<file path="src/rtl/stage_mem_seq_if.sv">
// Interface bundling the stage-memory sequencer's control, memory-read and operand-stream signals.
// The master modport is the sequencer side; the slave modport is its environment.
interface stage_mem_seq_if #(
  parameter int DATA_DEPTH = 64,
  parameter int TAP_DEPTH  = 16,
  parameter int BIAS_DEPTH = 8
);
  localparam int DAW = $clog2(DATA_DEPTH);
  localparam int TAW = $clog2(TAP_DEPTH);
  localparam int BAW = $clog2(BIAS_DEPTH);
  localparam int NIW = $clog2(DATA_DEPTH + 1);
  localparam int NOW = $clog2(BIAS_DEPTH + 1);

  logic             start;
  logic [NIW-1:0]   cfg_n_in;
  logic [NOW-1:0]   cfg_n_out;
  logic             busy;
  logic             done;
  logic             data_rd_en;
  logic [DAW-1:0]   data_rd_addr;
  logic [31:0]      data_rd_data;
  logic             tap_rd_en;
  logic [TAW-1:0]   tap_rd_addr;
  logic [191:0]     tap_rd_data;
  logic             bias_rd_en;
  logic [BAW-1:0]   bias_rd_addr;
  logic [31:0]      bias_rd_data;
  logic             out_valid;
  logic             out_ready;
  logic [31:0]      out_data;
  logic [191:0]     out_tap;
  logic [31:0]      out_bias;
  logic             out_first;
  logic             out_last;

  modport master (
    input  start, cfg_n_in, cfg_n_out, data_rd_data, tap_rd_data, bias_rd_data, out_ready,
    output busy, done, data_rd_en, data_rd_addr, tap_rd_en, tap_rd_addr,
           bias_rd_en, bias_rd_addr, out_valid, out_data, out_tap, out_bias, out_first, out_last
  );

  modport slave (
    output start, cfg_n_in, cfg_n_out, data_rd_data, tap_rd_data, bias_rd_data, out_ready,
    input  busy, done, data_rd_en, data_rd_addr, tap_rd_en, tap_rd_addr,
           bias_rd_en, bias_rd_addr, out_valid, out_data, out_tap, out_bias, out_first, out_last
  );
endinterface

</file>
<file path="src/rtl/stage_mem_seq.sv">
// Read-side sequencer for the data/tap/bias stage memories: walks every (output, input)
// pair of a stage and streams operand tuples through a 2-entry skid FIFO.
module stage_mem_seq #(
  parameter int DATA_DEPTH = 64,
  parameter int TAP_DEPTH  = 16,
  parameter int BIAS_DEPTH = 8
) (
  input  logic            clk,
  input  logic            reset,
  stage_mem_seq_if.master bus
);
  localparam int DAW = $clog2(DATA_DEPTH);
  localparam int TAW = $clog2(TAP_DEPTH);
  localparam int BAW = $clog2(BIAS_DEPTH);
  localparam int NIW = $clog2(DATA_DEPTH + 1);
  localparam int NOW = $clog2(BIAS_DEPTH + 1);

  typedef enum logic [1:0] {IDLE, RUN, DRAIN} state_t;

  state_t         state_reg, state_next;
  logic [NIW-1:0] n_in_reg, n_in_next, i_reg, i_next;
  logic [NOW-1:0] n_out_reg, n_out_next, o_reg, o_next;
  logic [TAW-1:0] tap_reg, tap_next;
  logic           pend_reg, pend_first_reg, pend_last_reg;
  logic           done_reg, done_next;
  logic [1:0]     count_reg, count_next;
  logic           wr_ptr_reg, rd_ptr_reg;

  logic [31:0]    fifo_data_reg  [2];
  logic [191:0]   fifo_tap_reg   [2];
  logic [31:0]    fifo_bias_reg  [2];
  logic [1:0]     fifo_first_reg;
  logic [1:0]     fifo_last_reg;

  logic           pop, issue, in_last, out_last_pair;
  logic [2:0]     occ;

  assign pop = (count_reg != 2'd0) && bus.out_ready;
  // Occupancy after this cycle's pop, counting the read whose data lands this cycle.
  assign occ = {1'b0, count_reg} + {2'b00, pend_reg} - {2'b00, pop};
  assign issue = (state_reg == RUN) && (occ < 3'd2);
  assign in_last = (i_reg == n_in_reg - NIW'(1));
  assign out_last_pair = in_last && (o_reg == n_out_reg - NOW'(1));

  always_comb begin
    state_next = state_reg;
    n_in_next  = n_in_reg;
    n_out_next = n_out_reg;
    i_next     = i_reg;
    o_next     = o_reg;
    tap_next   = tap_reg;
    done_next  = 1'b0;
    case (state_reg)
      IDLE: begin
        if (bus.start) begin
          n_in_next  = bus.cfg_n_in;
          n_out_next = bus.cfg_n_out;
          i_next     = '0;
          o_next     = '0;
          tap_next   = '0;
          if (bus.cfg_n_in == '0 || bus.cfg_n_out == '0) done_next = 1'b1;
          else state_next = RUN;
        end
      end
      RUN: begin
        if (issue) begin
          if (in_last) begin
            i_next = '0;
            o_next = o_reg + NOW'(1);
          end else begin
            i_next = i_reg + NIW'(1);
          end
          tap_next = (tap_reg == TAW'(TAP_DEPTH - 1)) ? '0 : tap_reg + TAW'(1);
          if (out_last_pair) state_next = DRAIN;
        end
      end
      DRAIN: begin
        if (!pend_reg && occ == 3'd0) begin
          state_next = IDLE;
          done_next  = 1'b1;
        end
      end
      default: state_next = IDLE;
    endcase
  end

  assign count_next = count_reg + {1'b0, pend_reg} - {1'b0, pop};

  always_ff @(posedge clk) begin
    if (reset) begin
      state_reg      <= IDLE;
      n_in_reg       <= '0;
      n_out_reg      <= '0;
      i_reg          <= '0;
      o_reg          <= '0;
      tap_reg        <= '0;
      pend_reg       <= 1'b0;
      pend_first_reg <= 1'b0;
      pend_last_reg  <= 1'b0;
      done_reg       <= 1'b0;
      count_reg      <= '0;
      wr_ptr_reg     <= 1'b0;
      rd_ptr_reg     <= 1'b0;
    end else begin
      state_reg      <= state_next;
      n_in_reg       <= n_in_next;
      n_out_reg      <= n_out_next;
      i_reg          <= i_next;
      o_reg          <= o_next;
      tap_reg        <= tap_next;
      pend_reg       <= issue;
      pend_first_reg <= issue && (i_reg == '0);
      pend_last_reg  <= issue && in_last;
      done_reg       <= done_next;
      count_reg      <= count_next;
      wr_ptr_reg     <= wr_ptr_reg ^ pend_reg;
      rd_ptr_reg     <= rd_ptr_reg ^ pop;
    end
  end

  // Payload needs no reset: the outputs are masked whenever the FIFO is empty.
  always_ff @(posedge clk) begin
    if (pend_reg) begin
      fifo_data_reg[wr_ptr_reg]  <= bus.data_rd_data;
      fifo_tap_reg[wr_ptr_reg]   <= bus.tap_rd_data;
      fifo_bias_reg[wr_ptr_reg]  <= bus.bias_rd_data;
      fifo_first_reg[wr_ptr_reg] <= pend_first_reg;
      fifo_last_reg[wr_ptr_reg]  <= pend_last_reg;
    end
  end

  assign bus.busy         = (state_reg != IDLE);
  assign bus.done         = done_reg;
  assign bus.data_rd_en   = issue;
  assign bus.tap_rd_en    = issue;
  assign bus.bias_rd_en   = issue;
  assign bus.data_rd_addr = i_reg[DAW-1:0];
  assign bus.tap_rd_addr  = tap_reg;
  assign bus.bias_rd_addr = o_reg[BAW-1:0];

  assign bus.out_valid = (count_reg != 2'd0);
  assign bus.out_data  = bus.out_valid ? fifo_data_reg[rd_ptr_reg] : '0;
  assign bus.out_tap   = bus.out_valid ? fifo_tap_reg[rd_ptr_reg]  : '0;
  assign bus.out_bias  = bus.out_valid ? fifo_bias_reg[rd_ptr_reg] : '0;
  assign bus.out_first = bus.out_valid && fifo_first_reg[rd_ptr_reg];
  assign bus.out_last  = bus.out_valid && fifo_last_reg[rd_ptr_reg];
endmodule

</file>
<file path="src/flat_wrapper.sv">
// flat-port wrapper written by rule: the top's interface ports become plain ports
module stage_mem_seq_flat 
#(
  parameter int DATA_DEPTH = 64,
  parameter int TAP_DEPTH  = 16,
  parameter int BIAS_DEPTH = 8
)
  (clk, reset, bus_start, bus_cfg_n_in, bus_cfg_n_out, bus_data_rd_data, bus_tap_rd_data, bus_bias_rd_data, bus_out_ready, bus_busy, bus_done, bus_data_rd_en, bus_data_rd_addr, bus_tap_rd_en, bus_tap_rd_addr, bus_bias_rd_en, bus_bias_rd_addr, bus_out_valid, bus_out_data, bus_out_tap, bus_out_bias, bus_out_first, bus_out_last);
  stage_mem_seq_if #(.DATA_DEPTH(DATA_DEPTH), .TAP_DEPTH(TAP_DEPTH), .BIAS_DEPTH(BIAS_DEPTH)) bus_i ();
  input  logic clk;
  input  logic reset;
  input wire logic [$bits(bus_i.start)-1:0] bus_start;
  input wire logic [$bits(bus_i.cfg_n_in)-1:0] bus_cfg_n_in;
  input wire logic [$bits(bus_i.cfg_n_out)-1:0] bus_cfg_n_out;
  input wire logic [$bits(bus_i.data_rd_data)-1:0] bus_data_rd_data;
  input wire logic [$bits(bus_i.tap_rd_data)-1:0] bus_tap_rd_data;
  input wire logic [$bits(bus_i.bias_rd_data)-1:0] bus_bias_rd_data;
  input wire logic [$bits(bus_i.out_ready)-1:0] bus_out_ready;
  output wire logic [$bits(bus_i.busy)-1:0] bus_busy;
  output wire logic [$bits(bus_i.done)-1:0] bus_done;
  output wire logic [$bits(bus_i.data_rd_en)-1:0] bus_data_rd_en;
  output wire logic [$bits(bus_i.data_rd_addr)-1:0] bus_data_rd_addr;
  output wire logic [$bits(bus_i.tap_rd_en)-1:0] bus_tap_rd_en;
  output wire logic [$bits(bus_i.tap_rd_addr)-1:0] bus_tap_rd_addr;
  output wire logic [$bits(bus_i.bias_rd_en)-1:0] bus_bias_rd_en;
  output wire logic [$bits(bus_i.bias_rd_addr)-1:0] bus_bias_rd_addr;
  output wire logic [$bits(bus_i.out_valid)-1:0] bus_out_valid;
  output wire logic [$bits(bus_i.out_data)-1:0] bus_out_data;
  output wire logic [$bits(bus_i.out_tap)-1:0] bus_out_tap;
  output wire logic [$bits(bus_i.out_bias)-1:0] bus_out_bias;
  output wire logic [$bits(bus_i.out_first)-1:0] bus_out_first;
  output wire logic [$bits(bus_i.out_last)-1:0] bus_out_last;
  assign bus_i.start = bus_start;
  assign bus_i.cfg_n_in = bus_cfg_n_in;
  assign bus_i.cfg_n_out = bus_cfg_n_out;
  assign bus_i.data_rd_data = bus_data_rd_data;
  assign bus_i.tap_rd_data = bus_tap_rd_data;
  assign bus_i.bias_rd_data = bus_bias_rd_data;
  assign bus_i.out_ready = bus_out_ready;
  assign bus_busy = bus_i.busy;
  assign bus_done = bus_i.done;
  assign bus_data_rd_en = bus_i.data_rd_en;
  assign bus_data_rd_addr = bus_i.data_rd_addr;
  assign bus_tap_rd_en = bus_i.tap_rd_en;
  assign bus_tap_rd_addr = bus_i.tap_rd_addr;
  assign bus_bias_rd_en = bus_i.bias_rd_en;
  assign bus_bias_rd_addr = bus_i.bias_rd_addr;
  assign bus_out_valid = bus_i.out_valid;
  assign bus_out_data = bus_i.out_data;
  assign bus_out_tap = bus_i.out_tap;
  assign bus_out_bias = bus_i.out_bias;
  assign bus_out_first = bus_i.out_first;
  assign bus_out_last = bus_i.out_last;
  stage_mem_seq #(.DATA_DEPTH(DATA_DEPTH), .TAP_DEPTH(TAP_DEPTH), .BIAS_DEPTH(BIAS_DEPTH)) u_core (.clk(clk), .reset(reset), .bus(bus_i));
endmodule
</file>
<file path="config.mk">
export PLATFORM = asap7
export DESIGN_NAME = stage_mem_seq_flat
export DESIGN_NICKNAME = d
export VERILOG_FILES = /design/src/rtl/stage_mem_seq_if.sv /design/src/rtl/stage_mem_seq.sv /design/src/flat_wrapper.sv
export SDC_FILE = /design/constraint.sdc
export NUM_CORES = 1
export LEC_CHECK = 0
export ABC_CLOCK_PERIOD_IN_PS = 370
export BUFFER_PORTS_ARGS = -buffer_cell BUFx2_ASAP7_75t_R
export CORE_MARGIN = 1.2
export CORE_UTILIZATION = 60
export CORNER = BC
export CTS_CLUSTER_DIAMETER = 5
export DETAILED_ROUTE_END_ITERATION = 7
export PLACE_DENSITY = 0.87
export SYNTH_ARGS = -nofsm -noshare
export SYNTH_HDL_FRONTEND = slang
export SYNTH_SLANG_ARGS = --single-unit
</file>
<file path="constraint.sdc">
# times in ps, capacitances in fF
create_clock -name clk -period 370 [get_ports clk]
set_input_delay 55.5 -clock clk [delete_from_list [all_inputs] [get_ports clk]]
set_output_delay 55.5 -clock clk [all_outputs]
set_load 2 [all_outputs]
</file>
; ---- After elaboration in Yosys (flattened, before gate mapping)
; Memories as Yosys holds them, arrays and structs flattened. A register that Yosys moved wholly into a read port is not among the register bits.
; Cells that the tools add are included.
[totals]
regBits = 40
ramBits = 512
in_bits = 271
output_inout_bits = 277
wordCells = 104
mem_count = 3
[op_classes]
n_addsub = 9
magnitude_cmp = 4
eq_ne = 11
mux = 37
n_bitwise = 2
reduce_logical = 23
[mem_list]
columns = name, depth, width, rd, rd_clocked_by_memory_dff, wr, line_no
row1 = u_core.fifo_tap_reg, 2, 192, 1, 1, 1, stage_mem_seq.sv:30  ; logic [191:0] fifo_tap_reg [2];
row2 = u_core.fifo_bias_reg, 2, 32, 1, 1, 1, stage_mem_seq.sv:31  ; logic [31:0] fifo_bias_reg [2];
row3 = u_core.fifo_data_reg, 2, 32, 1, 1, 1, stage_mem_seq.sv:29  ; logic [31:0] fifo_data_reg [2];
[op_table]
columns = op, n
row1 = $mux 192, 1
row2 = $mux 32, 2
row3 = $mux 7, 3
row4 = $mux 4, 5
row5 = $pmux 4 s2, 2
row6 = $logic_not 7->1, 2
row7 = $pmux 7 s2, 1
row8 = $mux 1, 13
row9 = $mux 2, 5
row10 = $logic_and 1x1->1, 9
row11 = $add 4x1->4 const B, 2
row12 = $ne 2x1->1 const B, 4
row13 = $add 7x1->7 const B, 1
row14 = $eq 7x7->1, 1
row15 = $sub 7x1->7 const B, 1
row16 = $pmux 2 s3, 1
row17 = $reduce_bool 2->1, 3
row18 = $reduce_and 5->1, 1
row19 = $bwmux 2, 2
row20 = $eq 4x4->1, 1
row21 = $eq 4x4->1 const B, 1
row22 = $logic_not 4->1, 1
row23 = $lt 1x2->1 const B, 2
row24 = $ne 2x2->1 const B, 2
row25 = other kinds (19), 20

; ---- Logic depth before layout (Yosys ltp)
; Gate-level depths: netlist of the first run.
[logic_depth]
ltp_word = 7
depth_mapped = 8
depth_no_buf = 7

; ---- Worst setup path before layout of the first run
; OpenSTA, ideal clock, no wires.
[synth_timing]
path_kind = register to register
startpoint = register u_core.n_in_reg[2]
endpoint = register u_core.o_reg[3]
setup_time_ps = 8.8
t_arrival_ps = 222.7
required_time_ps = 361.2
slack_ps = 138.5
path_stages_with_launch = 7
path_buffers = 0
synth_period_minus_slack_ps = 231.5
path_cell_list = DFFHQNx1 -> AND4x2 -> XNOR2x2 -> OR4x1 -> OR4x1 -> OA211x2 -> OR3x2
[synth_between]
elab_chain_len = 4
[synth_rtl]
columns = item, line_no
row1 = "start, declared", stage_mem_seq.sv:21  ; logic [NIW-1:0] n_in_reg, n_in_next, i_reg, i_next;
row2 = "start signal, assigned", stage_mem_seq.sv:106  ; n_in_reg <= n_in_next;
row3 = $sub 7x1->7, stage_mem_seq.sv:42  ; assign in_last = (i_reg == n_in_reg - NIW'(1));
row4 = $eq 7x7->1, stage_mem_seq.sv:42
row5 = $ne 2x1->1 (no line), --
row6 = $reduce_and 4->1 (no line), --
row7 = "end signal, assigned", stage_mem_seq.sv:109  ; o_reg <= o_next;
row8 = "end, declared", stage_mem_seq.sv:22  ; logic [NOW-1:0] n_out_reg, n_out_next, o_reg, o_next;
; No other way between the ends.
; A chain may end at the register's enable or synchronous reset.

; ---- Worst setup path in the final report of the first run
[layout_timing]
startpoint = register u_core.count_reg[1]
endpoint = output port bus_out_tap[89]
[layout_between]
elab_chain_len = 2
[layout_rtl]
columns = item, line_no
row1 = "start, declared", stage_mem_seq.sv:26  ; logic [1:0] count_reg, count_next;
row2 = "start signal, assigned", stage_mem_seq.sv:115  ; count_reg <= count_next;
row3 = $reduce_bool 2->1, stage_mem_seq.sv:141  ; assign bus.out_valid = (count_reg != 2'd0);
row4 = $mux 192, stage_mem_seq.sv:143  ; assign bus.out_tap = bus.out_valid ? fifo_tap_reg[rd_ptr_reg] : '0;
row5 = "end, declared", flat_wrapper.sv:29  ; output wire logic [$bits(bus_i.out_tap)-1:0] bus_out_tap;
; No other way between the ends.

==> results of run 1 <==
==> path summary, 6_finish.rpt <==
kind	to	slack, ps	depth (start not counted)
setup / recovery	bus_out_tap[89]	-33	5
hold / removal	u_core.fifo_tap_reg[1][115]	1	3
setup reg to reg	u_core.fifo_tap_reg[0][123]	101	5
hold reg to reg	u_core.fifo_first_reg[0]	38	1
==> cells by family (layout without fill, tap and decap cells) <==
| group | Yosys count | count (layout) |
|---|---|---|
| AO/OA/AOI/OAI | 816 | 816 |
| XOR/XNOR | 18 | 18 |
| buffers and inverters | 504 | 1440 |
| flip-flops | 552 | 552 |
| AND/OR/NAND/NOR | 862 | 862 |
==> cell type report <==
| type | instances | area [um^2] | area share (%) |
|---|---|---|---|
| Sequential cell | 552 | 161 | 36.1 |
| Multi-Input combinational cell | 1696 | 159 | 35.7 |
| Timing Repair Buffer | 1041 | 79.0 | 17.7 |
| Clock buffer | 80 | 23.4 | 5.24 |
| Inverter | 285 | 12.5 | 2.80 |
| Clock inverter | 34 | 5.44 | 1.22 |
| Tap cell | 176 | 5.13 | 1.15 |
==> what timing repair did <==
item / CTS / global route
hold endpoints to repair: 524 / 47
setup buffers: 0 / 6
hold buffers: 405 / 33
resized for setup: 0 / 2
endpoints found under the setup margin: 0 / 129
==> Yosys cell counts (2+ instances only) <==
cell type	instances
DFFHQNx1	552
AO21x1	522
NOR2x1	518
INVx1	283
NAND2x1	277
OA211x2	273
BUFx2	218
AND3x1	18
AND2x2	13
XNOR2x2	12
OR4x1	11
OA21x2	9
OR3x1	8
AOI21x1	6
XOR2x2	4
AND5x1	3
OR5x1	3
AND4x1	2
INVx2	2
NOR3x1	2
OR2x2	2
OR4x2	2
==> per-stage QoR <==
stage | cell area (um^2) | total power, mW | utilization [%] | hold WS, ps
after floorplan | 348 | 5.39 | - | 36.6
after global placement | 384 | 5.64 | 67.3 | 38.2
after detailed placement | 384 | 5.69 | 67.3 | 38.5
after CTS | 442 | 8.75 | 77.5 | 0.00625
after global routing | 446 | 9.03 | 78.1 | -1.18
final | 446 | 8.86 | 78.1 | 1.34
==> power breakdown <==
part | total (mW) | switching [mW] | internal [mW] | leakage, nW
Sequential | 3.96 | 0.559 | 3.40 | 88.8
Clock | 3.02 | 1.14 | 1.88 | 26.6
Combinational | 1.87 | 0.810 | 1.06 | 183
Total | 8.86 | 2.51 | 6.35 | 298
==> critical path: stages, from the launching register on <==
cell and delay [ps]:
DFFHQNx2 51, NAND2x2 19, BUFx3 19, BUFx6f 14, OA211x2 76, BUFx2 19
==> layer usage <==
metal  up-vias  part of all wire (%)  GRT usage (%)
M2       14924                    29           30.7
M4         498                    14           5.45
M5           8                   5.5           5.39
M7           -                 0.074              0
M1       10743                     -              -
M6           4                 0.053              0
M3        2582                    51           32.7
==> run_results.csv, run 1 <==
group,metric,value,unit
cts,clock-sinks,552,
yosys,synth_top_area_share,46.2,%
floorplan,die_x,26.5,um
floorplan,fp.coreArea,571,um^2
timing,final_hold_viol_count,0,
final_layout,layout_commonest_cell,"BUFx2",
critical_path,worstPathMaxFanout,81,
placement,placed_cells,3305,
yosys,synth_area_leaders,"DFFHQNx1, AO21x1, NOR2x1",
yosys,synth.avg_cell_area,0.127,um^2
final_layout,fin_nets,3908,
critical_path,critPathRequiredTime,315,ps
final_layout,largest_reg_flops,384,
timing,period_share,109,%
cts,clk_pin_slew_worst_paths,10,ps
cts,htree_levels,2,
timing,skew,10.0,ps
job,maxCapViolCount,0,
yosys,synthArstFlopShare,0,%
timing,setup_ws,-32.9,ps
yosys,synth_compound_area_share,23.0,%
cts,clockRootBuffer,"BUFx8",
cts,clock_latency,80,ps
yosys,syn_inst,2752,
grt,grt_max_degree,120,
yosys,synth_area,348,um^2
critical_path,worst-endpoint-arrival,347,ps
timing,fmax,2480,MHz
yosys,synth_comb_area_leader,"compound AO/OA/AOI/OAI gates",
drt,wl_m2,2770,um
grt,grt_pass1_wl,14000,um
cts,ctsLongestPathBuffers,3,
yosys,synth_xor_area_share,0.837,%
yosys,synth_cell_types,34,
drt,antenna_left,0,
cts,cts_made_buffers,61,
worst_hold_path,min_from,"bus_tap_rd_data[115]",
yosys,synth_warnings,1,
floorplan,ios,548,
placement,place_congestion,0.608,
timing,worst_pin_slew,227,ps
timing,finalMaxSlewViolations,0,
run_status,violations,"negative setup slack",
final_layout,fill_cells,1973,
grt,grt-ovfl-total,0,
timing,setup_viol,60,
yosys,synth_ff_type,"DFFHQNx1",
yosys,ys_ff_latch,552,
timing,setup_tns,-1405,ps
power_and_ir_drop,powerDensity,19900,nW/um^2
yosys,synth_largest_area_cell,"DFFHQNx1",
drt,vias_per_cell,7.44,
drt,num_vias,28759,
final_layout,area_growth_syn_to_layout,27.9,%
placement,dp_hpwl,5740,um
critical_path,critPathKind,"register to output port",
yosys,synthAdderAreaFrac,0,%
final_layout,antenna_cells,0,
timing,fin_crit,403,ps
final_layout,final_cell_mix,"BUFx2, DFFHQNx1, AO21x1",
final_layout,drive_gt1_share,40.2,%
grt,globalRouteTotalUtil,15.3,%
power_and_ir_drop,p_leak,298,nW
final_layout,fin_cells,3864,
drt,drc,0,
worst_hold_path,min_path_type,"primary input to register",
critical_path,end_kind,"output port",
yosys,synth-simple-area-share,21.8,%
drt,wire_per_inst,2.45,um
timing,relSlewSlack,29.0,%
floorplan,start_util,61.0,%
drt,dr.first_iter.drc_count,895,
drt,firstDrtPassIters,4,
floorplan,die_h,26.5,um
grt,grt_pass1_vias,27052,
placement,post-place-ws,101,ps
power_and_ir_drop,vdd_drop_max,0.00847,V
critical_path,startpoint,"u_core.count_reg[1]",
drt,m3_length,4810,um
drt,m4_length,1350,um
floorplan,die-area,702,um^2
yosys,syn-num-nets,3023,
drt,wl,9470,um
floorplan,rows,88,
placement,io_buffers,547,
critical_path,rr_startpoint,"u_core.pend_reg",
yosys,synth-seq-area-share,46.2,%
cts,tritoncts,"done",
critical_path,crit_path_start_kind,"register",
run_status,status,"complete, but fails checks",
Power figures use the tool's default switching activity.
==> run 2: changes to the inputs <==
- ABC_AREA: unset -> 1
==> run_results.csv, run 2 <==
group,metric,value,unit
run_status,status,"finished clean",
floorplan,start_util,60.7,%
drt,num_vias,27438,
final_layout,final_cell_mix,"BUFx2, DFFHQNx1, NAND2x1",
yosys,synth_area_leaders,"DFFHQNx1, NAND2x1, OA211x2",
grt,grt-ovfl-total,0,
final_layout,area_growth_syn_to_layout,24.2,%
yosys,ys_ff_latch,552,
final_layout,drive_gt1_share,43.7,%
timing,whs,7.17,ps
power_and_ir_drop,netSwitchingFraction,33.1,%
yosys,synth_largest_area_cell,"DFFHQNx1",
power_and_ir_drop,p_clk_share,23.6,%
worst_hold_path,min_path_type,"primary input to register",
final_layout,fin_cells,3764,
timing,period_share,96.7,%
grt,grt_max_degree,85,
critical_path,rr_startpoint,"u_core.count_reg[0]",
timing,worst_pin_slew,162,ps
critical_path,critPathRequiredTime,315,ps
job,maxCapViolCount,0,
timing,setup_ws,12.1,ps
floorplan,ios,548,
cts,clock-sinks,552,
timing,skew,7.93,ps
final_layout,fill_cells,2206,
cts,tritoncts,"done",
critical_path,rrSetupSlack,73,ps
final_layout,largest_reg_flops,384,
timing,finalMaxSlewViolations,0,
yosys,synth_cell_types,29,
cts,clk_pin_slew_worst_paths,11,ps
floorplan,rows,90,
drt,firstDrtPassIters,4,
timing,fmax,2790,MHz
placement,place_congestion,0.604,
yosys,synth-simple-area-share,22.0,%
placement,dp_hpwl,5690,um
final_layout,antenna_cells,0,
grt,grt_pass1_wl,13500,um
power_and_ir_drop,p_leak,293,nW
drt,wl,8740,um
power_and_ir_drop,powerDensity,31200,nW/um^2
floorplan,fp.coreArea,593,um^2
critical_path,end_kind,"output port",
drt,drc,0,
yosys,synthArstFlopShare,0,%
yosys,synth_comb_area_leader,"compound AO/OA/AOI/OAI gates",
worst_hold_path,holdPathEnd,"u_core.fifo_tap_reg[1][25]",
placement,post-place-ws,72.4,ps
yosys,synth_warnings,1,
timing,fin_crit,358,ps
yosys,synth_common_cells,"DFFHQNx1, NAND2x1, INVx1",
drt,antenna_left,0,
final_layout,layout_commonest_cell,"BUFx2",
worst_hold_path,min_from,"bus_tap_rd_data[25]",
cts,htree_levels,3,
critical_path,worstReg2RegEnd,"u_core.i_reg[2]",
yosys,synth_xor_area_share,0.757,%
placement,placed_cells,3373,
yosys,yosysMostFrequentCell,"DFFHQNx1",
floorplan,die_h,26.9,um
timing,relSlewSlack,49.5,%
placement,io_buffers,547,
power_and_ir_drop,vdd_drop_max,0.00869,V
cts,clockRootBuffer,"BUFx8",
final_layout,fin_nets,3801,
cts,cts_made_buffers,67,
cts,ctsLongestPathBuffers,3,
critical_path,worst-endpoint-arrival,302,ps
timing,setup_viol,0,
critical_path,worstPathMaxFanout,65,
grt,globalRouteTotalUtil,14.1,%
final_layout,final_core_util,75.4,%
yosys,syn_inst,2828,
floorplan,die-area,724,um^2
power_and_ir_drop,p_int,9.33,mW
yosys,syn-num-nets,3099,
critical_path,critPathKind,"register to output port",
yosys,synth-seq-area-share,44.7,%
yosys,synth.avg_cell_area,0.127,um^2
drt,wire_per_inst,2.32,um
drt,dr.first_iter.drc_count,679,
yosys,synth_compound_area_share,24.2,%
power_and_ir_drop,combPwrFrac,39.6,%
power_and_ir_drop,p_seq_share,36.8,%
floorplan,die_x,26.9,um
grt,grt_pass1_vias,26129,
yosys,synth_top_area_share,44.7,%
cts,clock_latency,75,ps
critical_path,crit_path_start_kind,"register",
yosys,synthAdderAreaFrac,0,%
power_and_ir_drop,p_switching,4.63,mW
yosys,synth_ff_type,"DFFHQNx1",
worst_hold_path,hold_depth,3,
critical_path,r2r_cells,10,
timing,final_hold_viol_count,0,
yosys,synth_area,360,um^2
drt,vias_per_cell,7.29,
[run 2: cell types whose count changed after synthesis, sizes merged, moves of 8 or more]
cell   delta
AO21    -257
XNOR2    -11
XOR2     +10
OAI21    +15
NAND2   +264
OA211    -14
NOR2    -230
OA21    +272
AOI21    +19
NAND3     +8
INV      +19
OR4      -11
[run 2: worst max path at each step]
stage                              from         endpoint  slack, ps
finish              u_core.count_reg[1]  bus_out_tap[68]         12
global route        u_core.count_reg[1]  bus_out_tap[68]      -0.02
CTS                 u_core.count_reg[0]  bus_out_tap[68]          7
detailed placement   u_core.n_in_reg[1]  u_core.i_reg[3]         72
global placement     u_core.n_in_reg[1]  u_core.i_reg[1]         81
floorplan           u_core.count_reg[0]  u_core.i_reg[4]        132
[run 2: cell families (layout without fill, tap and decap cells)]
| kind of cell | count (synthesis) | in the layout |
|---|---|---|
| AND/OR/NAND/NOR | 882 | 883 |
| AO/OA/AOI/OAI | 848 | 848 |
| flip-flops | 552 | 552 |
| buffers and inverters | 529 | 1284 |
| XOR/XNOR | 17 | 17 |
[run 2: power by group through the flow]
stage,sequential (mW),clock [mW],combinational (mW)
detailed placement,5.18,0,5.35
CTS,5.13,3.30,5.46
finish,5.14,3.30,5.52
global placement,5.15,0,5.28
floorplan,5.08,0,4.32
global route,5.20,3.39,5.74
[run 2: cell type report]
type                    instances  area (um^2)  share of cell area, %
inverters                     304         13.4                   2.99
well taps                     180         5.25                   1.17
multi-input cells            1748          169                   37.8
clock inverters                30         6.88                   1.54
repair buffers                857         65.0                   14.5
clock buffers                  93         26.7                   5.96
flip-flops and latches        552          161                   36.0
[run 2: routing by layer]
metal | wire length, um | global-route usage, % | vias to the layer above
M1 | - | - | 10561
M2 | 2790 | 29.2 | 14439
M3 | 4380 | 29.8 | 1976
M4 | 1120 | 4.83 | 460
M5 | 456 | 4.75 | 2
M6 | 0 | 0 | 0
M7 | 0 | 0 | -
[run 2: what timing repair did]
item | 4_1_cts | 5_1_grt
hold buffers | 267 | 0
setup buffers | 0 | 0
setup endpoints to repair | 0 | 59
resized for setup | 0 | 2
endpoints found under the hold margin | 523 | 0
[run 2: critical path, cell delays in order, from the launching register on]
cell      delay, ps
DFFHQNx1         63
NAND2x2          32
BUFx4f           40
OA211x2          51
BUFx2            17
[run 2: stage by stage]
stage | power (mW) | TNS, ps | area (um^2)
floorplan | 9.40 | 0 | 360
global placement | 10.4 | 0 | 394
detailed placement | 10.5 | 0 | 394
CTS | 13.9 | 0 | 447
global route | 14.3 | -0.0200 | 447
finish | 14.0 | 0 | 447
